==> src/rtl/fairy_div_pkg.sv <==
// rtl/fairy_div_pkg.sv - shared encodings for the HI/LO divide issue/retire stage
// Contents: datapath width default, op_i encodings, FSM state constants.
package fairy_div_pkg;

  localparam int W_DEF = 32;
  localparam int OP_W_DEF = 2;

  // op_i encodings presented by EX
  localparam logic [1:0] OP_DIV  = 2'b00;
  localparam logic [1:0] OP_DIVU = 2'b01;
  localparam logic [1:0] OP_MTHI = 2'b10;
  localparam logic [1:0] OP_MTLO = 2'b11;

  // Controller states
  localparam logic [1:0] ST_IDLE  = 2'd0;
  localparam logic [1:0] ST_BUSY  = 2'd1;
  localparam logic [1:0] ST_DRAIN = 2'd2;

endpackage

==> src/rtl/div_sign_fix.sv <==
// rtl/div_sign_fix.sv - conditional two's-complement negate (magnitude in, signed out and back)
// Ports:
//   val_i  in  W  value to pass through or negate
//   neg_i  in  1  negate when high
//   res_o  out W  val_i, or -val_i modulo 2^W
module div_sign_fix #(
  parameter int W = 32
) (
  input  logic [W-1:0] val_i,
  input  logic         neg_i,
  output logic [W-1:0] res_o
);

  // Modulo 2^W negation: the most negative value maps onto itself, which
  // is exactly its unsigned magnitude.
  assign res_o = neg_i ? (~val_i + W'(1)) : val_i;

endmodule

==> src/rtl/hilo_div_ctrl.sv <==
// rtl/hilo_div_ctrl.sv - HI/LO owner: issues DIV/DIVU to the unsigned divider, retires sign-corrected results
// Optional feature macro: DIV_ZERO_BYPASS_EN (zero divisor short-circuits the divider).
// Ports:
//   clk, reset_n                    clock, asynchronous active-low reset
//   op_valid_i, op_i, rs_i, rt_i    HI/LO-class op from EX (DIV, DIVU, MTHI, MTLO)
//   flush_i                         drop the presented op / abandon an in-flight divide
//   stall_o                         hold EX and earlier stages
//   hi_o, lo_o                      architectural HI (remainder) and LO (quotient)
//   div_ready_o, div_dividend_o,
//   div_divisor_o                   request and unsigned operands to the divider
//   div_valid_i, div_quotient_i,
//   div_remainder_i                 divider result pulse and unsigned results
module hilo_div_ctrl
  import fairy_div_pkg::*;
#(
  parameter int W    = W_DEF,
  parameter int OP_W = OP_W_DEF
) (
  input  logic            clk,
  input  logic            reset_n,
  input  logic            op_valid_i,
  input  logic [OP_W-1:0] op_i,
  input  logic [W-1:0]    rs_i,
  input  logic [W-1:0]    rt_i,
  input  logic            flush_i,
  output logic            stall_o,
  output logic [W-1:0]    hi_o,
  output logic [W-1:0]    lo_o,
  output logic            div_ready_o,
  output logic [W-1:0]    div_dividend_o,
  output logic [W-1:0]    div_divisor_o,
  input  logic            div_valid_i,
  input  logic [W-1:0]    div_quotient_i,
  input  logic [W-1:0]    div_remainder_i
);

  logic [1:0]   state;
  logic [W-1:0] dividend_q;
  logic [W-1:0] divisor_q;
  logic         neg_q;
  logic         neg_r;

  logic         is_div;
  logic         is_signed;
  logic         rs_neg;
  logic         rt_neg;
  logic         zero_byp;
  logic         in_idle;
  logic         accept_div;
  logic         accept_zero;
  logic         accept_mt;
  logic [W-1:0] rs_mag;
  logic [W-1:0] rt_mag;
  logic [W-1:0] quot_fixed;
  logic [W-1:0] rem_fixed;

  assign is_div    = (op_i == OP_W'(OP_DIV)) || (op_i == OP_W'(OP_DIVU));
  assign is_signed = (op_i == OP_W'(OP_DIV));
  assign rs_neg    = is_signed & rs_i[W-1];
  assign rt_neg    = is_signed & rt_i[W-1];

`ifdef DIV_ZERO_BYPASS_EN
  assign zero_byp = (rt_i == '0);
`else
  assign zero_byp = 1'b0;
`endif

  // Ops are only taken in IDLE; anything presented while busy is held
  // upstream by stall_o and re-presented later.
  assign in_idle     = (state == ST_IDLE);
  assign accept_div  = in_idle & op_valid_i & ~flush_i & is_div & ~zero_byp;
  assign accept_zero = in_idle & op_valid_i & ~flush_i & is_div & zero_byp;
  assign accept_mt   = in_idle & op_valid_i & ~flush_i & ~is_div;

  div_sign_fix #(.W(W)) u_rs_mag (.val_i(rs_i),            .neg_i(rs_neg), .res_o(rs_mag));
  div_sign_fix #(.W(W)) u_rt_mag (.val_i(rt_i),            .neg_i(rt_neg), .res_o(rt_mag));
  div_sign_fix #(.W(W)) u_q_fix  (.val_i(div_quotient_i),  .neg_i(neg_q),  .res_o(quot_fixed));
  div_sign_fix #(.W(W)) u_r_fix  (.val_i(div_remainder_i), .neg_i(neg_r),  .res_o(rem_fixed));

  // Stall is raised combinationally in the accept cycle so EX holds the
  // instruction behind the divide immediately.
  assign stall_o        = ~in_idle | accept_div;
  // DRAIN keeps the request up so the divider finishes its current job.
  assign div_ready_o    = ~in_idle;
  assign div_dividend_o = dividend_q;
  assign div_divisor_o  = divisor_q;

  always_ff @(posedge clk or negedge reset_n) begin
    if (!reset_n) begin
      state      <= ST_IDLE;
      hi_o       <= '0;
      lo_o       <= '0;
      dividend_q <= '0;
      divisor_q  <= '0;
      neg_q      <= 1'b0;
      neg_r      <= 1'b0;
    end else begin
      case (state)
        ST_IDLE: begin
          if (accept_div) begin
            dividend_q <= rs_mag;
            divisor_q  <= rt_mag;
            neg_q      <= rs_neg ^ rt_neg;
            neg_r      <= rs_neg;
            state      <= ST_BUSY;
          end else if (accept_zero) begin
            lo_o <= '1;
            hi_o <= rs_i;
          end else if (accept_mt) begin
            if (op_i == OP_W'(OP_MTHI)) begin
              hi_o <= rs_i;
            end else begin
              lo_o <= rs_i;
            end
          end
        end
        ST_BUSY: begin
          if (div_valid_i) begin
            // A flush landing on the result cycle discards it.
            if (!flush_i) begin
              lo_o <= quot_fixed;
              hi_o <= rem_fixed;
            end
            state <= ST_IDLE;
          end else if (flush_i) begin
            state <= ST_DRAIN;
          end
        end
        ST_DRAIN: begin
          if (div_valid_i) begin
            state <= ST_IDLE;
          end
        end
        default: state <= ST_IDLE;
      endcase
    end
  end

endmodule

==> config.mk <==
export PLATFORM = asap7
export DESIGN_NAME = hilo_div_ctrl
export DESIGN_NICKNAME = d
export VERILOG_FILES = /design/src/rtl/fairy_div_pkg.sv /design/src/rtl/div_sign_fix.sv /design/src/rtl/hilo_div_ctrl.sv
export SDC_FILE = /design/constraint.sdc
export NUM_CORES = 1
export LEC_CHECK = 0
export BUFFER_PORTS_ARGS = -buffer_cell BUFx2_ASAP7_75t_R
export CORE_MARGIN = 2
export CORE_UTILIZATION = 30
export CORNER = TC
export CTS_CLUSTER_SIZE = 12
export DETAILED_ROUTE_END_ITERATION = 6
export PLACE_DENSITY_LB_ADDON = 0.1
export SYNTH_ARGS = -nofsm -noshare
export SYNTH_HDL_FRONTEND = slang
export SYNTH_HIERARCHICAL = 1
export SYNTH_MINIMUM_KEEP_SIZE = 0
export SYNTH_SLANG_ARGS = --single-unit
==> constraint.sdc <==
# times in ps, capacitances in fF
create_clock -name clk -period 269 [get_ports clk]
set_clock_uncertainty 10 [all_clocks]
set_input_delay 13.45 -clock clk [delete_from_list [all_inputs] [get_ports clk]]
set_output_delay 13.45 -clock clk [all_outputs]
set_load 0.5 [all_outputs]
==> impl_metrics.json, run 1 <==
{
  "status": "complete, but fails checks",
  "failed_checks": "negative setup slack",
  "design.final.nets": 1926,
  "synth-compound-area-share_pct": 18.05,
  "instance_area_after_placement_sq_um": 187.9,
  "cts_tree": "done",
  "power.static_leakage_uw": 0.1695,
  "worst_slew_pin_slew_ps": 160.4,
  "yosys_warnings": 36,
  "worstHoldStart": "rt_i[3]",
  "drt-pass1-iter-count": 4,
  "synthCells": 1139,
  "wl_um": 5486,
  "reg2reg_depth": 8,
  "mean_syn_cell_area_sq_um": 0.1321,
  "final_hold_viol_count": 0,
  "design.die.area_sq_um": 696.8,
  "timing.final.setup_violations": 67,
  "floorplan.initialDensity_pct": 30.48,
  "yosys.cell_types.count": 30,
  "worstHoldPathType": "primary input to register",
  "maxCapViolCount": 0,
  "std_cell_rows": 82,
  "clkLatencyLatePin_ps": 82,
  "numClockSinks": 132,
  "stdcell_count": 1968,
  "pin_count_of_the_biggest_net_entering_global_routing": 38,
  "antenna_cells": 0,
  "avgViaCountPerCell": 7.001,
  "detail_route.wl_per_cell_um": 2.788,
  "cts_made_buffers": 17,
  "synth_top_area_share_pct": 33.25,
  "ys_seq_elements": 132,
  "cts.root.buffer_cell": "BUFx8",
  "placer_s_final_routability_congestion_estimate": 0.5650,
  "drive_gt1_share_pct": 56.65,
  "kind_of_capture_point_of_the_worst_setup_path": "output port",
  "height_of_the_chip_um": 26.40,
  "period_minus_slack_ps": 305.4,
  "synthAdderAreaFrac_pct": 0,
  "postLayoutSetupSlackWorst_ps": -36.36,
  "simple_gate_fraction_of_synth_area_pct": 26.60,
  "post_synth_xor_area_fraction_pct": 13.41,
  "die_w_um": 26.40,
  "route.m4.wl_um": 529,
  "ir_worst_vdd_mv": 4.868,
  "fmax_ghz": 3.275,
  "detail_route.wirelength.m2_um": 2257,
  "cts.reportedPaths.clkPinSlew_ps": 13,
  "cts.htree.levels": 4,
  "start_kind": "register",
  "post-dp-hpwl_um": 4171,
  "io_pins": 265,
  "synthesis.area_sq_um": 150.5,
  "powerDensity_nw_per_um2": 13010,
  "timing.critical_path.from": "state[0]",
  "combinational_family_with_the_most_area_after_synthesis": "simple AND/OR/NAND/NOR gates",
  "synth.largest_area_cell": "DFFASRHQNx1",
  "first_global_vias": 12450,
  "setup-tns-final_ps": -1427,
  "worstSetupPathType": "register to output port",
  "num_vias": 13780,
  "critPathMaxFanout": 2,
  "area_growth_pct": 39.78,
  "synth_top_flop_cell": "DFFASRHQNx1",
  "synth-async-reset-ratio_pct": 100.0,
  "port_buffers": 264,
  "worst_slew_margin_rel_pct": 49.87,
  "drt_first_iter_violations": 249,
  "total_instance_count_after_detailed_placement": 1761,
  "hold_depth": 5,
  "clockBufferDepth": 2,
  "portion_of_the_post_synthesis_area_used_by_sequential_elements_pct": 33.25,
  "routed-wl-m3_um": 2436,
  "fraction_of_the_cycle_the_final_worst_path_needs_pct": 113.5,
  "report.final.slew_viol_count": 0,
  "arrival_ps": 282,
  "synthTopCellsByArea": "DFFASRHQNx1 33%, OA21x2 11%, OR5x1 6.8%",
  "rsz0062_at_grt": "true",
  "drt.antenna.violating_nets": 0,
  "ff_to_ff_start": "state[0]",
  "required_time_of_the_worst_setup_path_ps": 246,
  "detail_route.drc_violations": 0,
  "design_area_sq_um": 210.4,
  "globalRoute.totalOverflow": 0,
  "grt_pass1_wl_um": 7882,
  "global_route.usage.total_pct": 9.228,
  "core_area_sq_um": 493.8
}
## repair_timing
action / 4_1_cts / 5_1_grt
pin swaps: 4 / 4
gates cloned: 5 / 7
hold endpoints to repair: 169 / 2
hold buffers: 152 / 2
resized for setup: 28 / 32
setup endpoints to repair: 104 / 109
setup buffers: 9 / 3
## layout by cell type, fill, tap and decap left out, types with 2 or more instances in the layout
master       count
OR4x2            8
AND3x1          65
BUFx6f          41
OR3x1           39
BUFx16f         16
BUFx8            5
NAND2x1         43
AO21x1          54
XOR2x2          64
OA21x2         161
BUFx3          119
XNOR2x2         40
BUFx12f          7
OR3x2            2
NOR3x2           2
TIEHIx1        132
INVx4            3
DFFASRHQNx1    132
AND4x1           2
OA31x2          20
INVx1          135
INVx2            3
AO21x2          10
OR2x2           29
OR4x1           66
INVx3            3
XOR2x1          20
AOI21x1          3
AND2x2          65
BUFx2          417
OR5x1           88
## kinds of logic after synthesis
group           Yosys count
buf+inv                 220
simple gates            412
other cells               1
xor+xnor                124
flops                   132
compound gates          250
## cells in the mapped netlist (10+ instances only)
| library cell | number |
|---|---|
| OR4x1 | 66 |
| AND2x2 | 66 |
| BUFx2 | 63 |
| OA31x2 | 20 |
| AO21x1 | 54 |
| AO21x2 | 10 |
| INVx1 | 137 |
| DFFASRHQNx1 | 132 |
| NAND2x1 | 43 |
| AND3x1 | 65 |
| BUFx6f | 12 |
| OA21x2 | 161 |
| OR3x1 | 41 |
| OR5x1 | 88 |
| OR2x2 | 29 |
| XNOR2x2 | 40 |
| XOR2x2 | 64 |
| XOR2x1 | 20 |
## area by class of cell
| type | instances | area, sq um |
|---|---|---|
| clock inverters | 9 | 1.021 |
| fillers | 2656 | 283.4 |
| well taps | 164 | 4.782 |
| inverters | 138 | 6.080 |
| flip-flops and latches | 132 | 50.04 |
| clock buffers | 23 | 6.284 |
| repair buffers | 584 | 48.65 |
| tie cells | 132 | 5.774 |
| multi-input cells | 786 | 87.73 |
## sequential cells by signal (all words and copies together), names as in the netlist
| register | count |
|---|---|
| neg_r | 1 |
| div_dividend_o | 32 |
| lo_o | 32 |
| state | 2 |
| neg_q | 1 |
| hi_o | 32 |
| div_divisor_o | 32 |
## per-stage QoR
| step | setup WS, ps | total power [uW] | hold slack [ps] | util, % |
|---|---|---|---|---|
| 3_5_place_dp | -43.22 | 1889 | 22.13 | 38.05 |
| 4_1_cts | -38.28 | 2758 | 0.8132 | 42.28 |
| 5_1_grt | -48.96 | 2847 | 0.2695 | 42.60 |
| 3_3_place_gp | -42.46 | 1888 | 21.30 | 38.05 |
| 2_1_floorplan | -10.65 | 1476 | -17.71 | - |
| 6_report | -36.36 | 2736 | 4.508 | 42.60 |
## per-layer routing
layer / share of wire [%] / track usage [%] / vias up
M1: - / - / 5147
M2: 41 / 21.02 / 7638
M3: 44 / 16.88 / 817
M4: 9.6 / 4.232 / 175
M5: 4.8 / 3.303 / 0
M6: 0 / 0 / 0
M7: 0 / 0 / -
## power by group
| group | switching, uW | internal [uW] |
|---|---|---|
| sequential | 44.7 | 746 |
| combinational | 482 | 655 |
| clock | 304 | 504 |
| total | 831 | 1910 |
## final timing paths
kind / slack [ps] / endpoint
setup / recovery: -36 / stall_o
hold / removal: 5 / div_divisor_o[3]
setup reg to reg: -27 / hi_o[5]
hold reg to reg: 61 / lo_o[4]
max in group asynchronous: 90 / lo_o[5]
min in group asynchronous: 16 / div_dividend_o[8]
## worst max-delay path, cell delays in order, from the launching register on
cell and delay [ps]:
DFFASRHQNx1 62, BUFx6f 23, NAND2x2 9, OR4x1 40, INVx2 15, BUFx6f 18
OR2x2 17, BUFx3 15
No activity file was read; power rests on OpenSTA's default activity.
==> inputs of run 2 (changes only) <==
--- a/config.mk
+++ b/config.mk
@@ -5,13 +5,13 @@
 export SDC_FILE = /design/constraint.sdc
 export NUM_CORES = 1
 export LEC_CHECK = 0
-export BUFFER_PORTS_ARGS = -buffer_cell BUFx2_ASAP7_75t_R
-export CORE_MARGIN = 2
 export CORE_UTILIZATION = 30
 export CORNER = TC
 export CTS_CLUSTER_SIZE = 12
 export DETAILED_ROUTE_END_ITERATION = 6
+export DONT_BUFFER_PORTS = 1
 export PLACE_DENSITY_LB_ADDON = 0.1
+export SETUP_SLACK_MARGIN = 30.0
 export SYNTH_ARGS = -nofsm -noshare
 export SYNTH_HDL_FRONTEND = slang
 export SYNTH_HIERARCHICAL = 1
==> impl_metrics.json, run 2 (synthesis gave the netlist of run 1 again) <==
{
  "pin_count_of_the_biggest_net_entering_global_routing": 133,
  "floorplan.initialDensity_pct": 30.41,
  "detail_route.drc_violations": 0,
  "period_minus_slack_ps": 294.5,
  "die_w_um": 24.40,
  "maxCapViolCount": 0,
  "cts.root.buffer_cell": "BUFx8",
  "worst_path_dominant_cell_family": "buffers and inverters",
  "fin_worst_hold_slack_ps": 5.330,
  "rsz0062_at_grt": "true",
  "io_pins": 265,
  "required_time_of_the_worst_setup_path_ps": 331,
  "clockBufferDepth": 2,
  "multi_input_combinational_cell_area_sq_um": 89.17,
  "arrival_ps": 357,
  "critPathMaxFanout": 6,
  "fin_util_pct": 40.92,
  "postLayoutSetupSlackWorst_ps": -25.51,
  "wl_um": 5800,
  "design_area_sq_um": 202.5,
  "crit_buf_inv": 5,
  "filler_cell_count": 2542,
  "design.die.area_sq_um": 595.2,
  "height_of_the_chip_um": 24.40,
  "clkLatencyLatePin_ps": 82,
  "failed_checks": "negative setup slack",
  "timing.final.setup_violations": 120,
  "instance_area_after_placement_sq_um": 161.5,
  "detail_route.wirelength.m2_um": 2198,
  "fraction_of_the_cycle_the_final_worst_path_needs_pct": 109.5,
  "pre_cts_ws_ps": -34.72,
  "worstSetupPathType": "register to register",
  "ir_worst_vdd_mv": 4.126,
  "worstPathCellList": "BUFx3 > BUFx6f > BUFx6f > BUFx3 > BUFx12f > OA21x2 > OR5x1 > OA21x2",
  "grt_pass1_wl_um": 8011,
  "design.final.nets": 1738,
  "report.final.slew_viol_count": 0,
  "drt-pass1-iter-count": 4,
  "cts_made_buffers": 17,
  "globalRoute.totalOverflow": 0,
  "stdcell_count": 1779,
  "power.static_leakage_uw": 0.1727,
  "num_vias": 13520,
  "timing.critical_path.slowest_stage_cell": "DFFASRHQNx1",
  "core_area_sq_um": 495.0,
  "start_kind": "register",
  "avgViaCountPerCell": 7.602,
  "worst_slew_pin_slew_ps": 290.5,
  "post-dp-hpwl_um": 3778,
  "final_hold_viol_count": 0,
  "kind_of_capture_point_of_the_worst_setup_path": "register",
  "powerDensity_nw_per_um2": 12620,
  "total_instance_count_after_detailed_placement": 1406,
  "drive_gt1_share_pct": 51.89,
  "final-seq-area_sq_um": 50.04,
  "worst_slew_margin_rel_pct": 9.215,
  "fmax_ghz": 3.395,
  "drt.antenna.violating_nets": 0,
  "placer_s_final_routability_congestion_estimate": 0.5724,
  "first_global_vias": 12130,
  "status": "complete, but fails checks",
  "cts_tree": "done",
  "port_buffers": 0,
  "worstHoldPathType": "primary input to register",
  "antenna_cells": 0,
  "critPathMaxStageDelay_ps": 69,
  "cts.reportedPaths.clkPinSlew_ps": 13,
  "cts.htree.levels": 4,
  "global_route.usage.total_pct": 11.56,
  "detail_route.wl_per_cell_um": 3.260,
  "route.m4.wl_um": 698,
  "numClockSinks": 132,
  "std_cell_rows": 82,
  "routed-wl-m3_um": 2573,
  "drt_first_iter_violations": 294,
  "area_growth_pct": 34.57,
  "final_common_cell": "BUFx2",
  "most-common-layout-cells": "284 x BUFx2, 161 x OA21x2, 134 x INVx1, 132 x DFFASRHQNx1, 132 x TIEHIx1"
}
run 2: changes by cell type in the layout (fill, tap and decap cells not counted), sizes merged:
cell / previous run / this run
INV: 146 / 149
BUF: 607 / 416
CKINVDC: 1 / 0
run 2: path summary, 6_finish.rpt:
kind / startpoint / end / slack (ps) / depth (start not counted)
worst max-delay path: state[0] / lo_o[17] / -26 / 8
worst min-delay path: div_quotient_i[6] / lo_o[6] / 5 / 4
worst max register to register: state[0] / lo_o[17] / -26 / 8
worst min register to register: lo_o[24] / lo_o[24] / 63 / 2
max in group asynchronous: reset_n / lo_o[16] / 123 / 6
min in group asynchronous: reset_n / div_divisor_o[15] / 13 / 6
run 2: routing by layer:
metal	part of all wire, %	global-route usage (%)
M3	44	21.39
M6	0	0
M4	12	6.429
M7	0	0
M2	38	25.07
M5	5.7	4.270
run 2: cell type report:
type / instances / area share, %
Clock buffer: 20 / 2.793
Clock inverter: 11 / 0.4752
Inverter: 138 / 3.024
Multi-Input combinational cell: 786 / 44.03
Sequential cell: 132 / 24.71
Tap cell: 164 / 2.361
Tie cell: 132 / 2.851
Timing Repair Buffer: 396 / 19.76
run 2: power breakdown:
| part | internal, uW | switching [uW] |
|---|---|---|
| clock network | 461 | 301 |
| logic | 563 | 437 |
| registers | 746 | 46.8 |
| total | 1770 | 784 |
run 2: timing repair:
action                                  CTS  global route
endpoints found under the hold margin   264             9
endpoints found under the setup margin  131           133
pin swaps                                31            37
setup buffers                            20             4
gates cloned                             28             6
hold buffers                            276             8
run 2: worst reg2reg max path: stages, from the launching register on:
cell,delay [ps]
DFFASRHQNx1,69
BUFx3,30
BUFx6f,19
BUFx6f,18
BUFx3,20
BUFx12f,18
OA21x2,30
OR5x1,52
OA21x2,21
run 2: through the flow:
step	TNS (ps)	total power, uW
floorplan	-182.0	1498
global placement	-1192	1619
detailed placement	-1173	1621
CTS	-1173	2564
global route	-2790	2652
finish	-1784	2555
==> inputs of run 3 (changes only) <==
==> constraint.sdc (replaced) <==
# times in ps, capacitances in fF
create_clock -name clk -period 380 [get_ports clk]
set_clock_uncertainty 10 [all_clocks]
set_input_delay 19 -clock clk [delete_from_list [all_inputs] [get_ports clk]]
set_output_delay 19 -clock clk [all_outputs]
set_load 0.5 [all_outputs]
==> impl_metrics.json, run 3 (synthesis gave the netlist of run 1 again) <==
{
  "status": "complete, no violations",
  "placer_s_final_routability_congestion_estimate": 0.5518,
  "required_time_of_the_worst_setup_path_ps": 440,
  "rsz0062_at_grt": "true",
  "worstHoldPathType": "primary input to register",
  "power.total_uw": 1841,
  "hold_depth": 5,
  "pin_count_of_the_biggest_net_entering_global_routing": 133,
  "drt-pass1-iter-count": 4,
  "most-common-layout-cells": "260 x BUFx2, 161 x OA21x2, 136 x INVx1, 132 x DFFASRHQNx1, 132 x TIEHIx1",
  "kind_of_capture_point_of_the_worst_setup_path": "register",
  "cts.htree.levels": 4,
  "numClockSinks": 132,
  "reg2reg_depth": 7,
  "maxCapViolCount": 0,
  "start_kind": "register",
  "num_vias": 12820,
  "worst_slew_margin_rel_pct": 40.74,
  "drt.antenna.violating_nets": 0,
  "detail_route.wl_per_cell_um": 3.259,
  "global_route.usage.total_pct": 10.87,
  "worst_slew_pin_slew_ps": 189.6,
  "timing.final.setup_violations": 0,
  "setup-tns-final_ps": 0,
  "std_cell_rows": 82,
  "powerDensity_nw_per_um2": 9999,
  "first_global_vias": 11420,
  "critPathMaxFanout": 29,
  "detail_route.drc_violations": 0,
  "total_instance_count_after_detailed_placement": 1371,
  "worstSetupPathType": "register to register",
  "drive_gt1_share_pct": 47.84,
  "instance_area_after_placement_sq_um": 156.0,
  "avgViaCountPerCell": 7.680,
  "cts_tree": "done",
  "arrival_ps": 403,
  "period_minus_slack_ps": 343.3,
  "drt_first_iter_violations": 279,
  "globalRoute.totalOverflow": 0,
  "design.final.nets": 1627,
  "power.static_leakage_uw": 0.1350,
  "wl_um": 5439,
  "grt_pass1_wl_um": 7569,
  "report.final.slew_viol_count": 0,
  "clockBufferDepth": 2,
  "postLayoutSetupSlackWorst_ps": 36.73,
  "fraction_of_the_cycle_the_final_worst_path_needs_pct": 90.33,
  "cts_made_buffers": 17,
  "floorplan.initialDensity_pct": 30.41,
  "cts.root.buffer_cell": "BUFx8",
  "design_area_sq_um": 184.1,
  "io_pins": 265,
  "height_of_the_chip_um": 24.40,
  "die_w_um": 24.40,
  "post-dp-hpwl_um": 3724,
  "fmax_ghz": 2.913,
  "antenna_cells": 0,
  "final_common_cell": "BUFx2",
  "cts.reportedPaths.clkPinSlew_ps": 13,
  "ir_worst_vdd_mv": 3.165,
  "design.die.area_sq_um": 595.2,
  "core_area_sq_um": 495.0,
  "area_growth_pct": 22.36,
  "stdcell_count": 1669,
  "port_buffers": 0,
  "clkLatencyLatePin_ps": 89,
  "pre_cts_ws_ps": 51.66,
  "final_hold_viol_count": 0
}
run 3: final cells by class:
cell class	instances	area [sq um]
clock buffer	29	7.509
clock inverter	3	0.2479
tie	132	5.774
fill	2573	310.8
multi-input combinational	786	87.41
inverter	138	6.080
timing repair buffer	285	22.31
tap	164	4.782
sequential	132	50.04
run 3: path summary, 6_finish.rpt:
check | from | endpoint | slack, ps
min | rt_i[1] | div_divisor_o[1] | 4
min reg2reg | lo_o[23] | lo_o[23] | 64
min in group asynchronous | reset_n | div_divisor_o[16] | 8
max reg2reg | state[0] | hi_o[21] | 37
max | state[0] | hi_o[21] | 37
max in group asynchronous | reset_n | hi_o[22] | 218
run 3: where the power goes:
group / internal, uW / switching (uW) / leakage, uW / total, uW
Combinational: 365 / 299 / 0.0998 / 664
Clock: 415 / 202 / 0.0119 / 617
Sequential: 528 / 32.2 / 0.0233 / 560
run 3: critical path, cell delays in order (launching register included):
cell and delay (ps):
DFFASRHQNx1 66, BUFx3 30, BUFx3 30, AND3x1 32, AOI21x1 21, BUFx3 49
OR5x1 53, OA21x2 20
run 3: per-stage QoR:
stage | hold slack (ps) | utilization [%]
floorplan | -12.16 | -
global placement | -9.542 | 31.52
detailed placement | -9.719 | 31.52
CTS | 0.8972 | 36.76
global route | 0.3180 | 37.20
finish | 3.683 | 37.20
run 3: metal layers:
layer	GRT usage (%)	wire length [um]	vias up
M5	3.551	266	0
M1	-	-	4554
M3	20.46	2480	844
M2	23.98	2087	7214
M4	5.601	605	206
M7	0	0	-
M6	0	0	0
run 3: what timing repair did:
action,in CTS,in global routing
pin swaps,1,3
hold buffers,242,19
gates cloned,0,1
setup buffers,3,0
setup endpoints to repair,1,23
endpoints found under the hold margin,264,23
